$ cat config.mk
export PLATFORM = asap7
export DESIGN_NAME = uart_rx_ovs
export DESIGN_NICKNAME = d
export VERILOG_FILES = /design/src/rtl/uart_pkg.sv /design/src/rtl/uart_rx_fifo.sv /design/src/rtl/uart_rx_ovs.sv
export SDC_FILE = /design/constraint.sdc
export NUM_CORES = 1
export LEC_CHECK = 0
export BUFFER_PORTS_ARGS = -buffer_cell BUFx4_ASAP7_75t_R
export CAP_MARGIN = 20
export CORE_MARGIN = 1
export CORE_UTILIZATION = 60
export CORNER = BC
export CTS_CLUSTER_DIAMETER = 25
export DETAILED_ROUTE_END_ITERATION = 10
export PLACE_DENSITY = 0.79
export SLEW_MARGIN = 20
export SYNTH_ARGS = -nofsm -noshare
export SYNTH_HDL_FRONTEND = slang
export SYNTH_SLANG_ARGS = --single-unit
$ cat constraint.sdc
# times in ps, capacitances in fF
create_clock -name Clk -period 380 [get_ports Clk]
set_input_delay 57 -clock Clk [delete_from_list [all_inputs] [get_ports Clk]]
set_output_delay 57 -clock Clk [all_outputs]
set_load 0.5 [all_outputs]
$ cat src/rtl/uart_pkg.sv
// Shared types and constants for the oversampling UART receiver and its FIFO.
package uart_pkg;

  typedef enum logic [1:0] {
    NONE = 2'b00,
    EVEN = 2'b01,
    ODD  = 2'b10,
    RSVD = 2'b11
  } parity_mode_e;

  typedef logic [2:0] rx_state_e;
  localparam rx_state_e IDLE       = 3'd0;
  localparam rx_state_e START      = 3'd1;
  localparam rx_state_e DATA       = 3'd2;
  localparam rx_state_e PARITY     = 3'd3;
  localparam rx_state_e STOP       = 3'd4;
  localparam rx_state_e BREAK_WAIT = 3'd5;

  localparam int ERR_BREAK  = 0;
  localparam int ERR_PARITY = 1;
  localparam int ERR_FRAME  = 2;

  typedef logic [2:0] rx_err_t;

endpackage

$ cat src/rtl/uart_rx_fifo.sv
// Synchronous first-word-fall-through FIFO with registered occupancy and sticky overflow.
module uart_rx_fifo #(
  parameter int WIDTH      = 11,
  parameter int FIFO_WIDTH = 4
) (
  input  logic                  Clk,
  input  logic                  Rst,
  input  logic                  push_i,
  input  logic [WIDTH-1:0]      din_i,
  input  logic                  pop_i,
  input  logic                  clr_ovf_i,
  output logic [WIDTH-1:0]      dout_o,
  output logic                  empty_o,
  output logic                  full_o,
  output logic                  ovf_o,
  output logic [FIFO_WIDTH:0]   count_o
);
  localparam int ENTRIES = 2**FIFO_WIDTH;
  localparam logic [FIFO_WIDTH:0] ENTRIES_C = ENTRIES;
  localparam logic [FIFO_WIDTH:0] HALF_C    = ENTRIES / 2;

  logic [WIDTH-1:0]      mem_q [ENTRIES];
  logic [FIFO_WIDTH-1:0] wr_q, rd_q;
  logic [FIFO_WIDTH:0]   cnt_q, cnt_d;
  logic                  full_q, ovf_q, ovf_d;
  logic                  do_push, do_pop, drop;

  assign empty_o = (cnt_q == '0);
  assign do_pop  = pop_i && !empty_o;
  // A pop in the same cycle frees the slot, so a push into a full FIFO still lands.
  assign do_push = push_i && ((cnt_q != ENTRIES_C) || do_pop);
  assign drop    = push_i && !do_push;

  always_comb begin
    cnt_d = cnt_q;
    if (do_push && !do_pop)      cnt_d = cnt_q + 1'b1;
    else if (!do_push && do_pop) cnt_d = cnt_q - 1'b1;
    ovf_d = drop ? 1'b1 : (clr_ovf_i ? 1'b0 : ovf_q);
  end

  always_ff @(posedge Clk) begin
    if (Rst) begin
      wr_q   <= '0;
      rd_q   <= '0;
      cnt_q  <= '0;
      full_q <= 1'b0;
      ovf_q  <= 1'b0;
    end else begin
      if (do_push) wr_q <= wr_q + 1'b1;
      if (do_pop)  rd_q <= rd_q + 1'b1;
      cnt_q  <= cnt_d;
      full_q <= (cnt_d > HALF_C);
      ovf_q  <= ovf_d;
    end
  end

  always_ff @(posedge Clk) begin
    if (do_push) mem_q[wr_q] <= din_i;
  end

  assign dout_o  = empty_o ? '0 : mem_q[rd_q];
  assign full_o  = full_q;
  assign ovf_o   = ovf_q;
  assign count_o = cnt_q;

endmodule

$ cat src/rtl/uart_rx_ovs.sv
// Oversampling UART receiver: majority-voted bit sampling, runtime parity, break detect,
// frames queued with their error flags in a FWFT FIFO that also drives RTS.
module uart_rx_ovs
  import uart_pkg::*;
#(
  parameter int DATA_BITS  = 8,
  parameter int STOP_BITS  = 2,
  parameter int OVERSAMPLE = 16,
  parameter int FIFO_WIDTH = 4,
  parameter int LSB_FIRST  = 0
) (
  input  logic                  Clk,
  input  logic                  Rst,
  input  logic                  Baud_Tick,
  input  logic                  Rx,
  input  logic [1:0]            Parity_Mode,
  input  logic                  Pop_Data,
  output logic [DATA_BITS-1:0]  Data_Out,
  output logic [2:0]            Rx_Error,
  output logic                  Data_Rdy,
  output logic                  FIFO_Empty,
  output logic                  FIFO_Full,
  output logic                  FIFO_Overflow,
  input  logic                  Clear_Overflow,
  output logic                  RTS,
  output logic                  Rx_Busy,
  output logic [FIFO_WIDTH:0]   Count
);
  localparam int MID = OVERSAMPLE / 2;
  localparam int TW  = $clog2(OVERSAMPLE);
  localparam int W   = DATA_BITS + 3;

  logic                 rx_s1_q, rx_s2_q, rx_prev_q;
  rx_state_e            state_q, state_d;
  logic [TW-1:0]        tick_q, tick_d;
  logic [1:0]           samp_q, samp_d;
  logic [3:0]           bcnt_q, bcnt_d;
  logic [DATA_BITS-1:0] shreg_q, shreg_d, shifted;
  parity_mode_e         pmode_q, pmode_d;
  logic                 par_err_q, par_err_d, frm_err_q, frm_err_d;
  logic                 zero_q, zero_d, brk_q, brk_d;
  logic                 push_q, push_d;
  logic [W-1:0]         pdata_q, pdata_d, head;
  logic                 vote, decide, brk_now, frm_now;
  rx_err_t              err;

  assign vote   = (samp_q[0] & samp_q[1]) | (samp_q[0] & rx_s2_q) | (samp_q[1] & rx_s2_q);
  assign decide = Baud_Tick && (tick_q == TW'(MID + 1));

  always_comb begin
    if (LSB_FIRST != 0) shifted = {vote, shreg_q[DATA_BITS-1:1]};
    else                shifted = {shreg_q[DATA_BITS-2:0], vote};
  end

  always_comb begin
    state_d   = state_q;
    tick_d    = tick_q;
    samp_d    = samp_q;
    bcnt_d    = bcnt_q;
    shreg_d   = shreg_q;
    pmode_d   = pmode_q;
    par_err_d = par_err_q;
    frm_err_d = frm_err_q;
    zero_d    = zero_q;
    brk_d     = brk_q;
    push_d    = 1'b0;
    pdata_d   = pdata_q;
    err       = '0;
    brk_now   = brk_q;
    frm_now   = frm_err_q;
    if (Baud_Tick) begin
      tick_d = (tick_q == TW'(OVERSAMPLE - 1)) ? '0 : tick_q + 1'b1;
      if (tick_q == TW'(MID - 1)) samp_d[0] = rx_s2_q;
      if (tick_q == TW'(MID))     samp_d[1] = rx_s2_q;
    end
    case (state_q)
      IDLE: if (rx_prev_q && !rx_s2_q) begin
        state_d = START;
        tick_d  = '0;
        pmode_d = parity_mode_e'(Parity_Mode);
      end
      START: if (decide) begin
        if (vote) state_d = IDLE;
        else begin
          state_d   = DATA;
          bcnt_d    = '0;
          par_err_d = 1'b0;
          frm_err_d = 1'b0;
          brk_d     = 1'b0;
        end
      end
      DATA: if (decide) begin
        shreg_d = shifted;
        if (bcnt_q == 4'(DATA_BITS - 1)) begin
          bcnt_d  = '0;
          zero_d  = (shifted == '0);
          state_d = (pmode_q == EVEN || pmode_q == ODD) ? PARITY : STOP;
        end else bcnt_d = bcnt_q + 1'b1;
      end
      PARITY: if (decide) begin
        par_err_d = ((^shreg_q) ^ vote) != (pmode_q == ODD);
        zero_d    = zero_q & ~vote;
        state_d   = STOP;
      end
      STOP: if (decide) begin
        // Break is decided on the first stop bit, the push waits for the last one.
        brk_now   = (bcnt_q == '0) ? (zero_q & ~vote) : brk_q;
        frm_now   = frm_err_q | ~vote;
        brk_d     = brk_now;
        frm_err_d = frm_now;
        if (bcnt_q == 4'(STOP_BITS - 1)) begin
          err[ERR_BREAK]  = brk_now;
          err[ERR_PARITY] = par_err_q & ~brk_now;
          err[ERR_FRAME]  = frm_now & ~brk_now;
          push_d  = 1'b1;
          pdata_d = {err, brk_now ? {DATA_BITS{1'b0}} : shreg_q};
          if (brk_now) begin
            state_d = BREAK_WAIT;
            tick_d  = '0;
          end else state_d = IDLE;
        end else bcnt_d = bcnt_q + 1'b1;
      end
      BREAK_WAIT: begin
        // Line must stay high for a whole bit period before a new start is accepted.
        if (!rx_s2_q) tick_d = '0;
        else if (Baud_Tick && tick_q == TW'(OVERSAMPLE - 1)) state_d = IDLE;
      end
      default: state_d = IDLE;
    endcase
  end

  always_ff @(posedge Clk) begin
    if (Rst) begin
      rx_s1_q   <= 1'b1;
      rx_s2_q   <= 1'b1;
      rx_prev_q <= 1'b1;
      state_q   <= IDLE;
      tick_q    <= '0;
      samp_q    <= '0;
      bcnt_q    <= '0;
      shreg_q   <= '0;
      pmode_q   <= NONE;
      par_err_q <= 1'b0;
      frm_err_q <= 1'b0;
      zero_q    <= 1'b0;
      brk_q     <= 1'b0;
      push_q    <= 1'b0;
      pdata_q   <= '0;
    end else begin
      rx_s1_q   <= Rx;
      rx_s2_q   <= rx_s1_q;
      rx_prev_q <= rx_s2_q;
      state_q   <= state_d;
      tick_q    <= tick_d;
      samp_q    <= samp_d;
      bcnt_q    <= bcnt_d;
      shreg_q   <= shreg_d;
      pmode_q   <= pmode_d;
      par_err_q <= par_err_d;
      frm_err_q <= frm_err_d;
      zero_q    <= zero_d;
      brk_q     <= brk_d;
      push_q    <= push_d;
      pdata_q   <= pdata_d;
    end
  end

  uart_rx_fifo #(.WIDTH(W), .FIFO_WIDTH(FIFO_WIDTH)) u_fifo (
    .Clk      (Clk),
    .Rst      (Rst),
    .push_i   (push_q),
    .din_i    (pdata_q),
    .pop_i    (Pop_Data),
    .clr_ovf_i(Clear_Overflow),
    .dout_o   (head),
    .empty_o  (FIFO_Empty),
    .full_o   (FIFO_Full),
    .ovf_o    (FIFO_Overflow),
    .count_o  (Count)
  );

  assign Data_Out = head[DATA_BITS-1:0];
  assign Rx_Error = head[W-1:DATA_BITS];
  assign Data_Rdy = !FIFO_Empty;
  assign RTS      = !FIFO_Full;
  assign Rx_Busy  = (state_q != IDLE);

endmodule
$ cat asap7_excerpts/config.mk
# Excerpt of asap7/config.mk
# A value set with ?= is a default, which the design's own settings replace.
export DONT_USE_CELLS          = *x1p*_ASAP7* *xp*_ASAP7*
export DONT_USE_CELLS          += SDF* ICG*
export IO_PLACER_H             ?= M4
export IO_PLACER_V             ?= M5
export PLACE_DENSITY ?= 0.60
export MIN_ROUTING_LAYER       ?= M2
export MIN_CLK_ROUTING_LAYER   ?= M4
export MAX_ROUTING_LAYER       ?= M7
$ cat asap7_excerpts/tech.lef
# Excerpt of asap7/lef/asap7_tech_1x_201209.lef
LAYER M1
  TYPE ROUTING ;
  DIRECTION VERTICAL ;
  PITCH 0.036 ;
  WIDTH 0.018 ;
END M1
LAYER M2
  TYPE ROUTING ;
  DIRECTION HORIZONTAL ;
  WIDTH 0.018 ;
  PITCH 0.045 0.036 ;
END M2
LAYER M3
  TYPE ROUTING ;
  DIRECTION VERTICAL ;
  PITCH 0.036 ;
  WIDTH 0.018 ;
END M3
LAYER M4
  TYPE ROUTING ;
  DIRECTION HORIZONTAL ;
  PITCH 0.048 ;
  WIDTH 0.024 ;
END M4
LAYER M5
  TYPE ROUTING ;
  DIRECTION VERTICAL ;
  PITCH 0.048 ;
  WIDTH 0.024 ;
END M5
LAYER M6
  TYPE ROUTING ;
  DIRECTION HORIZONTAL ;
  PITCH 0.064 ;
  WIDTH 0.032 ;
END M6
LAYER M7
  TYPE ROUTING ;
  DIRECTION VERTICAL ;
  PITCH 0.064 ;
  WIDTH 0.032 ;
  TYPE ROUTING ;
  DIRECTION VERTICAL ;
END M7
# Excerpt of asap7/lef/asap7sc7p5t_28_R_1x_220121a.lef
SITE asap7sc7p5t
  CLASS CORE ;
  SIZE 0.054 BY 0.270 ;
END asap7sc7p5t
$ cat asap7_excerpts/setRC.tcl
# Excerpt of asap7/setRC.tcl
# kohm/um and fF/um, for estimates until the routed wires are extracted.
set_layer_rc -layer M2 -resistance 4.62311E-02 -capacitance 1.84542E-01
set_layer_rc -layer M3 -resistance 3.63251E-02 -capacitance 1.53955E-01
set_layer_rc -layer M4 -resistance 2.03083E-02 -capacitance 1.89434E-01
set_layer_rc -layer M5 -resistance 1.93005E-02 -capacitance 1.71593E-01
set_layer_rc -layer M6 -resistance 1.18619E-02 -capacitance 1.76146E-01
set_layer_rc -layer M7 -resistance 1.25311E-02 -capacitance 1.47030E-01
set_wire_rc -signal -resistance 3.23151E-02 -capacitance 1.73323E-01
set_wire_rc -clock -resistance 5.13971E-02 -capacitance 1.44549E-01
$ cat asap7_excerpts/cells.lib
/* An excerpt, not the whole library; the values are those that the flow read. Cells: for some kinds
   of gate, the type with the most instances after synthesis of run 1. Some cells of the worst setup
   path after synthesis of run 1 are included. Some of that path's arcs have their delay table, in
   full. Further tables are examples, with their first few index points only. All files have the
   units and conditions of the first. Everything else is left out. */
/* asap7/lib/NLDM/asap7sc7p5t_INVBUF_RVT_FF_nldm_220122.lib.gz */
library (asap7sc7p5t_INVBUF_RVT_FF_nldm_211120) {
  delay_model : table_lookup;
  capacitive_load_unit (1,ff);
  leakage_power_unit : "1pW";
  time_unit : "1ps";
  voltage_unit : "1V";
  nom_temperature : 0;
  nom_voltage : 0.77;
  operating_conditions (PVT_0P77V_0C) {
    process : 1;
    temperature : 0;
    voltage : 0.77;
  }
  cell (INVx1_ASAP7_75t_R) {
    area : 0.04374;
    leakage_power () {
      value : 32.6162;
    }
    pin (Y) {
      direction : output;
      function : "!A";
      max_capacitance : 46.08;
    }
    pin (A) {
      direction : input;
      capacitance : 0.683716;
      rise_capacitance : 0.683678;
      fall_capacitance : 0.683716;
    }
  }
}
/* asap7/lib/NLDM/asap7sc7p5t_OA_RVT_FF_nldm_211120.lib.gz */
library (asap7sc7p5t_OA_RVT_FF_nldm_211120) {
  cell (OA21x2_ASAP7_75t_R) {
    area : 0.10206;
    leakage_power () {
      value : 118.393;
    }
    pin (Y) {
      direction : output;
      function : "(A1 * B) + (A2 * B)";
      max_capacitance : 92.16;
    }
    pin (A1) {
      direction : input;
      capacitance : 0.618357;
      rise_capacitance : 0.61012;
      fall_capacitance : 0.618357;
    }
    pin (A2) {
      direction : input;
      capacitance : 0.64849;
      rise_capacitance : 0.64849;
      fall_capacitance : 0.648421;
    }
    pin (B) {
      direction : input;
      capacitance : 0.636321;
      rise_capacitance : 0.636321;
      fall_capacitance : 0.629252;
    }
  }
}
/* asap7/lib/NLDM/asap7sc7p5t_SIMPLE_RVT_FF_nldm_211120.lib.gz */
library (asap7sc7p5t_SIMPLE_RVT_FF_nldm_250407) {
  lu_table_template (delay_template_7x7) {
    variable_1 : input_net_transition;
    variable_2 : total_output_net_capacitance;
  }
  power_lut_template (power_template_7x7) {
    variable_1 : input_transition_time;
    variable_2 : total_output_net_capacitance;
  }
  cell (AND3x1_ASAP7_75t_R) {
    area : 0.08748;
    pin (Y) {
      direction : output;
      function : "(A * B * C)";
      max_capacitance : 46.08;
      timing () {
        related_pin : "C";
        timing_sense : positive_unate;
        timing_type : combinational;
        cell_fall (delay_template_7x7) {
          index_1 ("5, 10, 20, 40, 80, 160, 320");
          index_2 ("0.72, 1.44, 2.88, 5.76, 11.52, 23.04, 46.08");
          values ( \
            "11.4215, 13.3751, 16.9057, 23.6723, 37.0274, 63.6743, 116.904", \
            "13.1027, 15.0537, 18.5917, 25.3606, 38.7264, 65.3638, 118.613", \
            "15.9746, 17.9579, 21.5274, 28.2997, 41.6746, 68.3109, 121.508", \
            "20.0091, 22.0642, 25.6933, 32.5355, 45.9396, 72.5796, 125.792", \
            "25.5281, 27.711, 31.4229, 38.2771, 51.6962, 78.3985, 131.616", \
            "33.1798, 35.5966, 39.5165, 46.4319, 59.8208, 86.5019, 139.816", \
            "44.1841, 46.9954, 51.2825, 58.402, 71.8316, 98.5371, 151.861" \
          );
        }
      }
    }
    pin (A) {
      direction : input;
      capacitance : 0.653322;
      rise_capacitance : 0.652422;
      fall_capacitance : 0.653322;
    }
    pin (B) {
      direction : input;
      capacitance : 0.612447;
      rise_capacitance : 0.612447;
      fall_capacitance : 0.601276;
    }
    pin (C) {
      direction : input;
      capacitance : 0.645417;
      rise_capacitance : 0.645417;
      fall_capacitance : 0.633478;
    }
  }
  cell (NAND2x1_ASAP7_75t_R) {
    area : 0.08748;
    cell_leakage_power : 73.0228;
    leakage_power () {
      value : 73.0228;
    }
    pin (Y) {
      direction : output;
      function : "(!A) + (!B)";
      max_capacitance : 46.08;
      internal_power () {
        related_pin : "B";
        rise_power (power_template_7x7) {
          index_1 ("5, 10");
          index_2 ("0.72, 1.44, 2.88");
          values ( \
            "0.258992, 0.283162, 0.305277", \
            "0.236216, 0.257186, 0.281577" \
          );
        }
      }
    }
    pin (A) {
      direction : input;
      capacitance : 1.07898;
      rise_capacitance : 1.07898;
      fall_capacitance : 1.04531;
    }
    pin (B) {
      direction : input;
      capacitance : 1.08055;
      rise_capacitance : 1.07894;
      fall_capacitance : 1.08055;
    }
  }
  cell (OR3x1_ASAP7_75t_R) {
    area : 0.08748;
    pin (Y) {
      direction : output;
      function : "(A) + (B) + (C)";
      max_capacitance : 46.08;
      timing () {
        related_pin : "C";
        timing_sense : positive_unate;
        timing_type : combinational;
        cell_fall (delay_template_7x7) {
          index_1 ("5, 10, 20, 40, 80, 160, 320");
          index_2 ("0.72, 1.44, 2.88, 5.76, 11.52, 23.04, 46.08");
          values ( \
            "19.7481, 22.3152, 26.5745, 33.9556, 47.627, 74.3527, 127.546", \
            "20.6325, 23.1986, 27.4568, 34.8433, 48.5186, 75.2448, 128.466", \
            "22.3352, 24.8895, 29.1497, 36.5426, 50.231, 76.9363, 130.167", \
            "24.8863, 27.5249, 31.9081, 39.4055, 53.1461, 79.8719, 133.097", \
            "28.8688, 31.6153, 36.1276, 43.787, 57.6517, 84.5071, 137.781", \
            "35.5537, 38.5003, 43.2339, 51.0964, 65.1403, 92.0723, 145.468", \
            "46.9844, 50.262, 55.4162, 63.687, 78.1133, 105.19, 158.615" \
          );
        }
      }
    }
    pin (A) {
      direction : input;
      capacitance : 0.653695;
      rise_capacitance : 0.653695;
      fall_capacitance : 0.652467;
    }
    pin (B) {
      direction : input;
      capacitance : 0.613187;
      rise_capacitance : 0.60146;
      fall_capacitance : 0.613187;
    }
    pin (C) {
      direction : input;
      capacitance : 0.646268;
      rise_capacitance : 0.633163;
      fall_capacitance : 0.646268;
    }
  }
}
/* asap7/lib/NLDM/asap7sc7p5t_SEQ_RVT_FF_nldm_220123.lib */
library (asap7sc7p5t_SEQ_RVT_FF_nldm_220123) {
  lu_table_template (delay_template_7x7) {
    variable_1 : input_net_transition;
    variable_2 : total_output_net_capacitance;
  }
  power_lut_template (passive_power_template_7x1) {
    variable_1 : input_transition_time;
  }
  cell (DFFHQNx1_ASAP7_75t_R) {
    area : 0.2916;
    leakage_power () {
      value : 150.698;
    }
    pin (QN) {
      direction : output;
      function : "IQN";
      max_capacitance : 46.08;
      timing () {
        related_pin : "CLK";
        timing_sense : non_unate;
        timing_type : rising_edge;
        cell_rise (delay_template_7x7) {
          index_1 ("5, 10, 20, 40, 80, 160, 320");
          index_2 ("0.72, 1.44, 2.88, 5.76, 11.52, 23.04, 46.08");
          values ( \
            "33.7549, 37.0862, 42.5329, 51.6495, 67.6078, 98.0141, 158.312", \
            "35.3278, 38.6193, 44.0722, 53.2093, 69.1807, 99.5755, 159.863", \
            "37.8917, 41.225, 46.6707, 55.7888, 71.7458, 102.15, 162.447", \
            "41.5975, 44.9369, 50.3807, 59.4977, 75.4545, 105.863, 166.15", \
            "46.4214, 49.7606, 55.2055, 64.3239, 80.2705, 110.691, 170.977", \
            "52.6827, 56.0193, 61.4665, 70.5944, 86.5556, 116.977, 177.287", \
            "60.1412, 63.481, 68.9239, 78.0464, 94.0076, 124.42, 184.711" \
          );
        }
      }
    }
    pin (CLK) {
      direction : input;
      capacitance : 0.52201;
      rise_capacitance : 0.517449;
      fall_capacitance : 0.52201;
      internal_power () {
        when : "(!D * !QN)";
        fall_power (passive_power_template_7x1) {
          index_1 ("5, 10");
          values ( \
            "0.729938, 0.724046" \
          );
        }
      }
    }
    pin (D) {
      direction : input;
      capacitance : 0.62135;
      rise_capacitance : 0.62135;
      fall_capacitance : 0.619256;
    }
    ff (IQN,IQNN) {
      clocked_on : "CLK";
      next_state : "!D";
    }
  }
}
# [Use of the excerpt's cells after synthesis of run 1]
[synth_cells_by_type] lib_cell="DFFHQNx1" count=237 total_area_um2=69.109
[synth_cells_by_type] lib_cell="NAND2x1" count=212 total_area_um2=18.546
[synth_cells_by_type] lib_cell="INVx1" count=127 total_area_um2=5.555
[synth_cells_by_type] lib_cell="OA21x2" count=113 total_area_um2=11.533
[synth_cells_by_type] lib_cell="OR3x1" count=68 total_area_um2=5.949
[synth_cells_by_type] lib_cell="AND3x1" count=52 total_area_um2=4.549
[synth_cells_by_type] lib_cell="types not in the excerpt (31)" count=543 total_area_um2=57.401
[synth_cells_by_type] lib_cell="all cells" count=1352 total_area_um2=172.642

# [Cell delays on the worst setup path before layout of run 1]
# Ideal clock, no wire load.
[synth_launch] path_type="reg2out" launch_clock_arrival_ps=0.0
[synth_arcs] lib_cell="DFFHQNx1" arc="CLK to QN" edge_in_out="rise to rise" input_slew_ps=0.0 load_fF=0.58 cell_delay_ps=31.5
[synth_arcs] lib_cell="BUFx2" arc="A to Y" edge_in_out="rise to rise" input_slew_ps=11.7 load_fF=2.89 cell_delay_ps=17.1
[synth_arcs] lib_cell="BUFx2" arc="A to Y" edge_in_out="rise to rise" input_slew_ps=11.8 load_fF=5.77 cell_delay_ps=21.3
[synth_arcs] lib_cell="BUFx2" arc="A to Y" edge_in_out="rise to rise" input_slew_ps=20.0 load_fF=10.79 cell_delay_ps=30.3
[synth_arcs] lib_cell="NAND2x1" arc="B to Y" edge_in_out="rise to fall" input_slew_ps=34.8 load_fF=0.43 cell_delay_ps=7.4
[synth_arcs] lib_cell="OA211x2" arc="B to Y" edge_in_out="fall to fall" input_slew_ps=10.1 load_fF=0.65 cell_delay_ps=25.6
[synth_arcs] lib_cell="OR3x1" arc="C to Y" edge_in_out="fall to fall" input_slew_ps=9.2 load_fF=0.63 cell_delay_ps=20.2
[synth_arcs] lib_cell="AND3x1" arc="C to Y" edge_in_out="fall to fall" input_slew_ps=8.2 load_fF=0.62 cell_delay_ps=12.2
[synth_arcs] lib_cell="OA21x2" arc="A1 to Y" edge_in_out="fall to fall" input_slew_ps=5.9 load_fF=0.50 cell_delay_ps=15.6
[synth_capture] arrival_time_ps=181.2 t_required_ps=323.0 setup_slack_ps=141.8

==> results.py, run 1 <==
metrics = {
    "synth": {
        "syn_nets": 1360,
        "synthesis.area_um2": 173,
        "synth.yosys.warnings": 1,
        "ys_dominant_reg_cell": "DFFHQNx1",
        "synthesis.area_per_instance_um2": 0.128,
        "ys_seq_area_frac": 0.400,
        "async_set_reset_flop_share_out_of_synthesis": 0,
        "synth_cell_type_count": 37,
        "synth-seq-cells": 237,
        "syn-instance-count": 1352,
    },
    "flow_run": {
        "max_cap_viol_count": 0,
    },
    "timing": {
        "report.final.setup_viol": 0,
        "fmax_mhz": 2660,
        "worst_slew_margin": 0.555,
        "finClkSkew_ps": 4.03,
        "slew_viol_final": 0,
        "tns_ps": 0,
        "max_slew.worst_pin.slew_ps": 143,
        "finalWorstPathRequiredPeriod_ps": 376,
        "setup_repair_after_global_routing_missed_its_margin": "false",
        "fin_crit_sh": 0.989,
        "hold_viol_final": 0,
        "fin_worst_hold_slack_ps": 8.44,
    },
    "floorplan": {
        "dieHeight_um": 19.0,
        "initial_core_util": 0.610,
        "die_w_um": 19.0,
        "top_level_ports": 30,
        "fp.coreArea_um2": 283,
        "placement_rows": 62,
        "die_footprint_um2": 360,
    },
    "clocking": {
        "ctsResizeCount": 0,
        "cts.sinks": 237,
        "cts-htree-levels": 1,
        "tritoncts.num_buffers": 28,
        "clk_pin_slew_ps": 12,
        "cts_setup_buffers": 0,
        "cts-root-to-sink-buffers": 3,
        "worst_skew_pair.late_latency_ps": 73,
        "cts_tree": "built",
        "cts_root_buf": "BUFx4",
    },
    "grt": {
        "number_of_global_route_vias_before_repair": 9940,
        "grt_start_max_net_pins": 61,
        "grt_first_pass_wirelength_um": 4960,
        "gr-usage-m2": 0.256,
        "grt.total_usage": 0.104,
        "m4_usage": 0.0195,
        "grt-ovfl-total": 0,
        "use_m3": 0.212,
        "grt_most_used_layer": "M2",
    },
    "finish": {
        "post_route_cells_drive_above_1_share": 0.342,
        "insertedDiodeCount": 0,
        "layout_cell_area_excl_fill_um2": 178,
        "synthToLayoutAreaGrowth_pct": 2.82,
        "nNetsFinal": 1323,
    },
    "status": {
        "status": "finished, final reports clean",
    },
    "place": {
        "dpl_cell_area_um2": 171,
        "port_buffers": 29,
        "globalplace.congestion": 0.561,
        "hpwl_um": 2050,
    },
    "routing": {
        "routed_wire_length_per_instance_um": 2.16,
        "via_count_of_the_routed_design": 11200,
        "drcViolationCount": 0,
        "m4RoutedLength_um": 269,
        "drt_first_iter_violations": 321,
        "drt-m2-wl_um": 1290,
        "route.final.wire_length_um": 3140,
        "first_pass_iters": 4,
        "routed_via_density": 7.67,
        "route.m3.wl_um": 1520,
        "ant_nets": 0,
    },
    "power_and_ir_drop": {
        "finalPower_mw": 2.34,
        "leakage_nw": 131,
        "peakVddDrop_mv": 3.68,
        "pwr_density_cell_mw_per_mm2": 13200,
    },
    "worst_setup_path": {
        "startpoint_type": "flip-flop",
        "critical_path_required_ps": 323,
        "crit_fanout": 60,
        "reg2reg_setup_slack_ps": 80,
        "worst-r2r-cell-count": 5,
        "worst-endpoint-arrival_ps": 319,
        "worst_setup_path_end_kind": "output pin",
        "worst_r2r_startpoint": "u_fifo.count_o[0]$_SDFF_PP0_",
        "regToRegEndpoint": "u_fifo.mem_q[6][3]$_DFFE_PP_",
        "critical_path_class": "flip-flop to output pin",
    },
    "worst_hold_path": {
        "worst_hold_path.num_cells": 3,
        "timing.hold.worst.class": "input pin to flip-flop",
        "hold_path_end": "u_fifo.ovf_o$_SDFFE_PP0P_",
        "min-delay-start": "Clear_Overflow",
    },
}
-- per-stage QoR --
| step | cells | setup WS (ps) | utilization |
|---|---|---|---|
| after floorplan | 1352 | 142 | - |
| after global placement | 1408 | 88.6 | 0.605 |
| after detailed placement | 1408 | 84.3 | 0.605 |
| after CTS | 1453 | 15.6 | 0.627 |
| after global routing | 1454 | 5.61 | 0.627 |
| final | 1454 | 4.05 | 0.627 |
-- area by class of cell --
class / count / area (µm²)
Clock buffer: 44 / 6.24
Sequential cell: 237 / 69.1
Timing Repair Buffer: 38 / 3.85
Tap cell: 124 / 3.62
Fill cell: 1512 / 105
Clock inverter: 1 / 0.102
Inverter: 127 / 5.55
Multi-Input combinational cell: 883 / 89.0
-- cells by family after synthesis --
group / after synthesis / share of synthesized area
AOI/OAI and AO/OA: 357 / 0.235
DFF: 237 / 0.400
buffers and inverters: 232 / 0.0841
adders and majority gates: 1 / 0.000760
xor gates and xnor gates: 17 / 0.0158
and+or+nand+nor: 508 / 0.264
-- worst max path at each step --
stage                                 start                      endpoint  cells after the start  slack [ps]
2_1_floorplan                     flip-flop                   Data_Out[0]                      8         142
3_3_place_gp   u_fifo.count_o[0]$_SDFF_PP0_  u_fifo.mem_q[6][2]$_DFFE_PP_                      5          89
3_5_place_dp   u_fifo.count_o[0]$_SDFF_PP0_  u_fifo.mem_q[6][9]$_DFFE_PP_                      5          84
4_1_cts                           flip-flop                   Data_Out[0]                      7          16
5_1_grt                           flip-flop                   Rx_Error[0]                      7           6
6_report                          flip-flop                   Data_Out[5]                      6           4
-- synthesized netlist by cell type, drive strengths merged (2+ instances only) --
library cell / instances / share of area
AND2: 111 / 0.056
AND3: 56 / 0.029
AND4: 9 / 0.0053
AND5: 6 / 0.0051
AO21: 14 / 0.0071
AO22: 2 / 0.0015
AO221: 3 / 0.0025
AOI21: 102 / 0.069
AOI211: 4 / 0.0041
AOI221: 2 / 0.0024
BUF: 105 / 0.052
DFFHQN: 237 / 0.40
INV: 127 / 0.032
NAND2: 212 / 0.11
NAND3: 2 / 0.0019
NOR2: 13 / 0.0066
NOR3: 3 / 0.0028
OA21: 113 / 0.067
OA211: 104 / 0.070
OA31: 2 / 0.0025
OAI21: 6 / 0.0041
OR2: 16 / 0.0081
OR3: 68 / 0.034
OR4: 10 / 0.0059
OR5: 2 / 0.0014
XNOR2: 12 / 0.011
XOR2: 5 / 0.0046
-- cell usage in the layout (no fill, tap or decap), drive strengths merged, types with 2 or more instances in the layout --
| cell | synthesis | routed |
|---|---|---|
| AND2 | 111 | 111 |
| AO221 | 3 | 3 |
| BUF | 105 | 82 |
| INV | 127 | 128 |
| NOR3 | 3 | 3 |
| AO22 | 2 | 2 |
| NOR2 | 13 | 13 |
| DFFHQN | 237 | 237 |
| AND3 | 56 | 56 |
| OR4 | 10 | 10 |
| AND4 | 9 | 9 |
| OA31 | 2 | 2 |
| OA211 | 104 | 104 |
| AO21 | 14 | 14 |
| AOI221 | 2 | 2 |
| NAND3 | 2 | 2 |
| XNOR2 | 12 | 12 |
| AOI211 | 4 | 4 |
| AOI21 | 102 | 102 |
| XOR2 | 5 | 5 |
| OR2 | 16 | 16 |
| NAND2 | 212 | 212 |
| OR5 | 2 | 2 |
| AND5 | 6 | 6 |
| OA21 | 113 | 113 |
| OR3 | 68 | 68 |
| OAI21 | 6 | 6 |
-- worst max-delay path, cell delays in order (launching register included) --
cell	delay [ps]
DFFHQNx3	60
BUFx6f	27
OA211x2	48
OR3x1	21
AND3x1	14
OA21x2	17
BUFx4	17
-- power breakdown --
group          internal, mW  switching [mW]  total, mW  leakage [nW]
clock                 0.403           0.329      0.732          5.23
combinational         0.359           0.250      0.609          90.6
sequential            0.970          0.0330       1.00          35.4
total                  1.73           0.612       2.34           131
-- per-layer routing --
metal  vias to the layer above  part of all wire
M5                           0             0.018
M2                        6124              0.41
M7                           -                 0
M6                           0                 0
M4                          53             0.086
M3                         539              0.49
M1                        4440                 -
-- registers in the layout, indices dropped and copies added (netlist names), named ones only --
signal	flops
u_fifo.mem_q	176
pdata_q	11
shreg_q	8
u_fifo.count_o	5
bcnt_q	4
tick_q	4
u_fifo.rd_q	4
u_fifo.wr_q	4
state_q	3
pmode_q	2
samp_q	2
brk_q	1
frm_err_q	1
par_err_q	1
push_q	1
rx_prev_q	1
rx_s1_q	1
rx_s2_q	1
u_fifo.full_o	1
u_fifo.ovf_o	1
zero_q	1
-- what timing repair did --
action | CTS | global route
setup endpoints to repair | 0 | 0
endpoints found under the hold margin | 0 | 1
hold buffers | 0 | 1
(Power assumes the default switching activity.)
==> inputs of run 2 (changes only) <==
--- a/config.mk
+++ b/config.mk
@@ -12,6 +12,7 @@
 export CORNER = BC
 export CTS_CLUSTER_DIAMETER = 25
 export DETAILED_ROUTE_END_ITERATION = 10
+export MAX_ROUTING_LAYER = M5
 export PLACE_DENSITY = 0.79
 export SLEW_MARGIN = 20
 export SYNTH_ARGS = -nofsm -noshare
==> run 2 against run 1 <==
Effect of this change:
- the run now ends with negative setup slack unresolved
- global-route usage up 3.3 points
- critical path depth unchanged
- combinational power about the same
- register-to-register slack about the same
- wire length up 0.80%
- design area up 0.35%
==> results.py, run 2 (synthesis gave the netlist of run 1 again) <==
metrics = {
    "status": {
        "status": "complete, but fails checks",
        "violated_checks": "negative setup slack",
    },
    "worst_setup_path": {
        "critical-path-top-delay-family": "compound AO/OA/AOI/OAI gates",
        "startpoint_type": "flip-flop",
        "regToRegEndpoint": "u_fifo.mem_q[7][6]$_DFFE_PP_",
        "critical_path_buf_inv_count": 2,
        "path_depth": 6,
        "worst-endpoint-arrival_ps": 337,
        "worst_r2r_startpoint": "u_fifo.count_o[0]$_SDFF_PP0_",
        "critical_path_class": "flip-flop to output pin",
        "cp_slowest_stage_delay_ps": 60,
        "worst_setup_path_end_kind": "output pin",
        "crit_chain": "BUFx6f -> OA211x2 -> OR3x1 -> AND3x1 -> OA21x2 -> BUFx4",
        "critical_path_required_ps": 323,
        "reg2reg_setup_slack_ps": 79,
        "critical-path-slowest-cell": "DFFHQNx3",
        "crit_fanout": 60,
        "worst-r2r-cell-count": 5,
    },
    "timing": {
        "fin_crit_sh": 1.04,
        "report.final.setup_viol": 8,
        "slew_viol_final": 0,
        "worst_slew_margin": 0.455,
        "fmax_mhz": 2540,
        "hold_viol_final": 0,
        "finClkSkew_ps": 5.40,
        "finalWorstPathRequiredPeriod_ps": 394,
        "max_slew.worst_pin.slew_ps": 174,
        "setup_repair_after_global_routing_missed_its_margin": "false",
        "post-route-worst-setup-slack_ps": -14.3,
    },
    "floorplan": {
        "initial_core_util": 0.610,
        "dieHeight_um": 19.0,
        "placement_rows": 62,
        "top_level_ports": 30,
        "fp.coreArea_um2": 283,
        "die_footprint_um2": 360,
        "die_w_um": 19.0,
    },
    "power_and_ir_drop": {
        "combPwrFrac": 0.255,
        "leakage_nw": 132,
        "p_switching_uw": 622,
        "cell_internal_pwr_mw": 1.77,
        "switching_share": 0.260,
        "sequentialPowerShare": 0.419,
        "clockPowerShare": 0.326,
        "pwr_density_cell_mw_per_mm2": 13400,
        "finalPower_mw": 2.39,
        "peakVddDrop_mv": 4.19,
    },
    "clocking": {
        "cts_tree": "built",
        "cts-root-to-sink-buffers": 3,
        "cts.sinks": 237,
        "clk_pin_slew_ps": 13,
        "tritoncts.num_buffers": 27,
        "cts_hold_buffers": 0,
        "cts-htree-levels": 1,
        "cts_setup_buffers": 0,
        "ctsResizeCount": 0,
        "worst_skew_pair.late_latency_ps": 73,
        "cts_root_buf": "BUFx4",
    },
    "finish": {
        "insertedDiodeCount": 0,
        "regMostFlops": "u_fifo.mem_q",
        "layout_cell_area_excl_fill_um2": 178,
        "max_ffs_per_register": 176,
        "layout.area.seq_um2": 69.1,
        "area_used_by_multi_input_combinational_logic_um2": 89.0,
        "synthToLayoutAreaGrowth_pct": 3.18,
        "most_common_cell_after_layout_fill_and_taps_aside": "DFFHQNx1",
        "final_cell_mix": "DFFHQNx1, NAND2x1, INVx1, OA21x2, AND2x2",
        "fillers": 1447,
        "post_route_cells_drive_above_1_share": 0.345,
        "nNetsFinal": 1322,
        "postLayoutCoreUtil": 0.630,
        "stdcell_count": 1459,
        "largestRegisters": "u_fifo.mem_q (176), pdata_q (11), shreg_q (8)",
    },
    "grt": {
        "grt_first_pass_wirelength_um": 5000,
        "number_of_global_route_vias_before_repair": 9994,
        "grt.total_usage": 0.137,
        "grt_start_max_net_pins": 61,
        "grt-ovfl-total": 0,
    },
    "worst_hold_path": {
        "min-delay-start": "Parity_Mode[0]",
        "timing.hold.worst.class": "input pin to flip-flop",
        "worst_hold_path.num_cells": 2,
        "hold_path_end": "pmode_q[0]$_SDFFE_PP0P_",
    },
    "place": {
        "port_buffers": 29,
        "hpwl_um": 2090,
        "dpl_cell_area_um2": 171,
        "globalplace.congestion": 0.610,
        "dp.cells": 1408,
    },
    "routing": {
        "drcViolationCount": 0,
        "first_pass_iters": 4,
        "ant_nets": 0,
        "route.final.wire_length_um": 3160,
        "via_count_of_the_routed_design": 11100,
        "routed_via_density": 7.60,
        "drt_first_iter_violations": 306,
        "routed_wire_length_per_instance_um": 2.17,
    },
    "flow_run": {
        "max_cap_viol_count": 0,
    },
}
==> run 2: power by group through the flow <==
stage          Sequential, mW  Clock (mW)  Combinational, mW
2_1_floorplan            1.02           0              0.513
3_3_place_gp             1.03           0              0.605
3_5_place_dp             1.03           0              0.608
4_1_cts                  1.00       0.784              0.610
5_1_grt                  1.00       0.813              0.633
6_report                 1.00       0.779              0.610
==> run 2: area by class of cell <==
cell class,count,area share
flip-flops and latches,237,0.388
clock inverters,2,0.000818
well taps,124,0.0203
clock buffers,48,0.0383
repair buffers,38,0.0216
multi-input cells,883,0.500
inverters,127,0.0312
==> run 2: worst max-delay path by stage <==
| stage | startpoint | to | slack [ps] |
|---|---|---|---|
| after floorplan | flip-flop | Data_Out[0] | 142 |
| after global placement | u_fifo.count_o[0]$_SDFF_PP0_ | u_fifo.mem_q[6][3]$_DFFE_PP_ | 89 |
| after detailed placement | u_fifo.count_o[0]$_SDFF_PP0_ | u_fifo.mem_q[6][5]$_DFFE_PP_ | 83 |
| after CTS | flip-flop | Rx_Error[1] | 16 |
| after global routing | flip-flop | Data_Out[3] | 4 |
| final | flip-flop | Data_Out[7] | -14 |
==> run 2: per-layer routing <==
layer	routed length, µm	global-route usage	vias up
M2	1320	0.265	6123
M5	44	0.0143	0
M6	0	-	0
M3	1550	0.213	487
M7	0	-	-
M1	-	-	4444
M4	246	0.0156	38
==> run 2: metrics by stage <==
| stage | hold slack, ps | setup slack [ps] | setup TNS [ps] |
|---|---|---|---|
| 2_1_floorplan | 30.4 | 142 | 0 |
| 3_5_place_dp | 30.9 | 83.4 | 0 |
| 3_3_place_gp | 31.1 | 88.9 | 0 |
| 4_1_cts | 1.16 | 16.4 | 0 |
| 5_1_grt | 3.04 | 4.16 | 0 |
| 6_report | 8.55 | -14.3 | -87.8 |
==> inputs of run 3 (changes only) <==
--- a/config.mk
+++ b/config.mk
@@ -5,7 +5,7 @@
 export SDC_FILE = /design/constraint.sdc
 export NUM_CORES = 1
 export LEC_CHECK = 0
-export BUFFER_PORTS_ARGS = -buffer_cell BUFx4_ASAP7_75t_R
+export BUFFER_PORTS_ARGS = -buffer_cell BUFx2_ASAP7_75t_R
 export CAP_MARGIN = 20
 export CORE_MARGIN = 1
 export CORE_UTILIZATION = 60
@@ -14,6 +14,7 @@
 export DETAILED_ROUTE_END_ITERATION = 10
 export MAX_ROUTING_LAYER = M5
 export PLACE_DENSITY = 0.79
+export SETUP_SLACK_MARGIN = 10.0
 export SLEW_MARGIN = 20
 export SYNTH_ARGS = -nofsm -noshare
 export SYNTH_HDL_FRONTEND = slang
==> run 3 against run 2 <==
Effect of this change:
- the flow now finishes without violations
- hold slack better by 0.58 ps
- first-iteration DRC count is 24% higher
- maximum frequency is 11% higher
- sequential share of layout area hardly changed
- worst setup slack better by 40 ps
- sequential power hardly changed
- via count hardly changed
- register-to-register slack hardly changed
==> results.py, run 3 (synthesis gave the netlist of run 1 again) <==
metrics = {
    "status": {
        "status": "finished, final reports clean",
    },
    "worst_hold_path": {
        "min-delay-start": "Rx",
        "timing.hold.worst.class": "input pin to flip-flop",
    },
    "grt": {
        "grt_first_pass_wirelength_um": 4950,
        "grt_start_max_net_pins": 45,
        "grt-ovfl-total": 0,
        "number_of_global_route_vias_before_repair": 9961,
        "grt.total_usage": 0.136,
    },
    "finish": {
        "largestRegisters": "u_fifo.mem_q (176), pdata_q (11), shreg_q (8)",
        "area_used_by_multi_input_combinational_logic_um2": 89.0,
        "synthToLayoutAreaGrowth_pct": 3.17,
        "regMostFlops": "u_fifo.mem_q",
        "nNetsFinal": 1332,
        "insertedDiodeCount": 0,
        "most_common_cell_after_layout_fill_and_taps_aside": "DFFHQNx1",
        "post_route_cells_drive_above_1_share": 0.349,
        "max_ffs_per_register": 176,
        "fillers": 1439,
        "layout.area.seq_um2": 69.1,
        "postLayoutCoreUtil": 0.629,
        "final_cell_mix": "DFFHQNx1, NAND2x1, INVx1, OA21x2, AND2x2",
    },
    "clocking": {
        "clk_pin_slew_ps": 12,
        "cts-root-to-sink-buffers": 3,
        "worst_skew_pair.late_latency_ps": 74,
        "tritoncts.num_buffers": 28,
        "cts_root_buf": "BUFx4",
        "cts_tree": "built",
        "cts-htree-levels": 1,
        "cts.sinks": 237,
    },
    "floorplan": {
        "die_w_um": 19.0,
        "placement_rows": 62,
        "initial_core_util": 0.610,
        "top_level_ports": 30,
        "dieHeight_um": 19.0,
        "die_footprint_um2": 360,
        "fp.coreArea_um2": 283,
    },
    "worst_setup_path": {
        "cp_slowest_stage_delay_ps": 77,
        "worst_r2r_startpoint": "u_fifo.count_o[0]$_SDFF_PP0_",
        "critical-path-slowest-cell": "DFFHQNx3",
        "critical_path_required_ps": 323,
        "startpoint_type": "flip-flop",
        "crit_fanout": 19,
        "worst_setup_path_end_kind": "output pin",
        "critical_path_class": "flip-flop to output pin",
        "crit_chain": "BUFx3 -> OA211x2 -> OR3x1 -> AND3x1 -> OA21x2 -> BUFx2",
        "worst-endpoint-arrival_ps": 297,
    },
    "timing": {
        "fmax_mhz": 2820,
        "slew_viol_final": 0,
        "finalWorstPathRequiredPeriod_ps": 354,
        "max_slew.worst_pin.slew_ps": 144,
        "report.final.setup_viol": 0,
        "finClkSkew_ps": 5.13,
        "worst_slew_margin": 0.551,
        "tns_ps": 0,
        "setup_repair_after_global_routing_missed_its_margin": "false",
        "fin_worst_hold_slack_ps": 9.13,
        "fin_crit_sh": 0.932,
        "hold_viol_final": 0,
    },
    "routing": {
        "drcViolationCount": 0,
        "ant_nets": 0,
        "route.final.wire_length_um": 3190,
        "routed_via_density": 7.57,
        "drt_first_iter_violations": 378,
        "via_count_of_the_routed_design": 11100,
        "first_pass_iters": 4,
        "routed_wire_length_per_instance_um": 2.18,
    },
    "place": {
        "globalplace.congestion": 0.607,
        "port_buffers": 29,
        "hpwl_um": 2100,
    },
    "power_and_ir_drop": {
        "pwr_density_cell_mw_per_mm2": 13300,
        "leakage_nw": 132,
        "peakVddDrop_mv": 3.68,
    },
    "flow_run": {
        "max_cap_viol_count": 0,
    },
}
-- run 3: repair_timing --
action                                  in CTS  in global routing
endpoints found under the setup margin       0                 11
endpoints found under the hold margin        1                  3
gates resized for setup                      0                  1
setup buffers                                0                  1
hold buffers                                 1                  3
-- run 3: final timing paths --
| check | to | slack, ps | cells after the start |
|---|---|---|---|
| setup / recovery | Data_Out[1] | 26 | 6 |
| hold reg to reg | rx_s2_q$_SDFF_PP1_ | 31 | 1 |
| setup reg to reg | u_fifo.mem_q[6][2]$_DFFE_PP_ | 79 | 5 |
| hold / removal | rx_s1_q$_SDFF_PP1_ | 9 | 3 |
-- run 3: per-layer routing --
metal / GRT usage / routed length [µm]
M2: 0.262 / 1340
M3: 0.212 / 1540
M4: 0.0168 / 265
M5: 0.0128 / 48
M6: - / 0
M7: - / 0
-- run 3: critical path: cells and delay by family (launching register included) --
kind / cells / cell delay [ps]
simple gates: 2 / 35
flops: 1 / 77
compound gates: 2 / 49
buf+inv: 2 / 49
-- run 3: final cells by class --
type	count	share of cell area
flip-flops and latches	237	0.388
inverters	127	0.0313
clock inverters	2	0.00106
clock buffers	47	0.0377
well taps	124	0.0203
repair buffers	47	0.0217
multi-input cells	883	0.500
-- run 3: stage by stage --
stage | cells | area, µm² | power, mW | worst slack (ps)
2_1_floorplan | 1352 | 173 | 1.53 | 142
3_3_place_gp | 1413 | 171 | 1.61 | 89.9
3_5_place_dp | 1413 | 171 | 1.62 | 84.6
4_1_cts | 1463 | 178 | 2.37 | 14.6
5_1_grt | 1467 | 178 | 2.42 | 17.8
6_report | 1467 | 178 | 2.36 | 25.7
-- run 3: power breakdown --
part / switching [mW] / internal, mW
registers: 0.0370 / 0.970
clock network: 0.343 / 0.432
logic: 0.248 / 0.333
total: 0.628 / 1.74
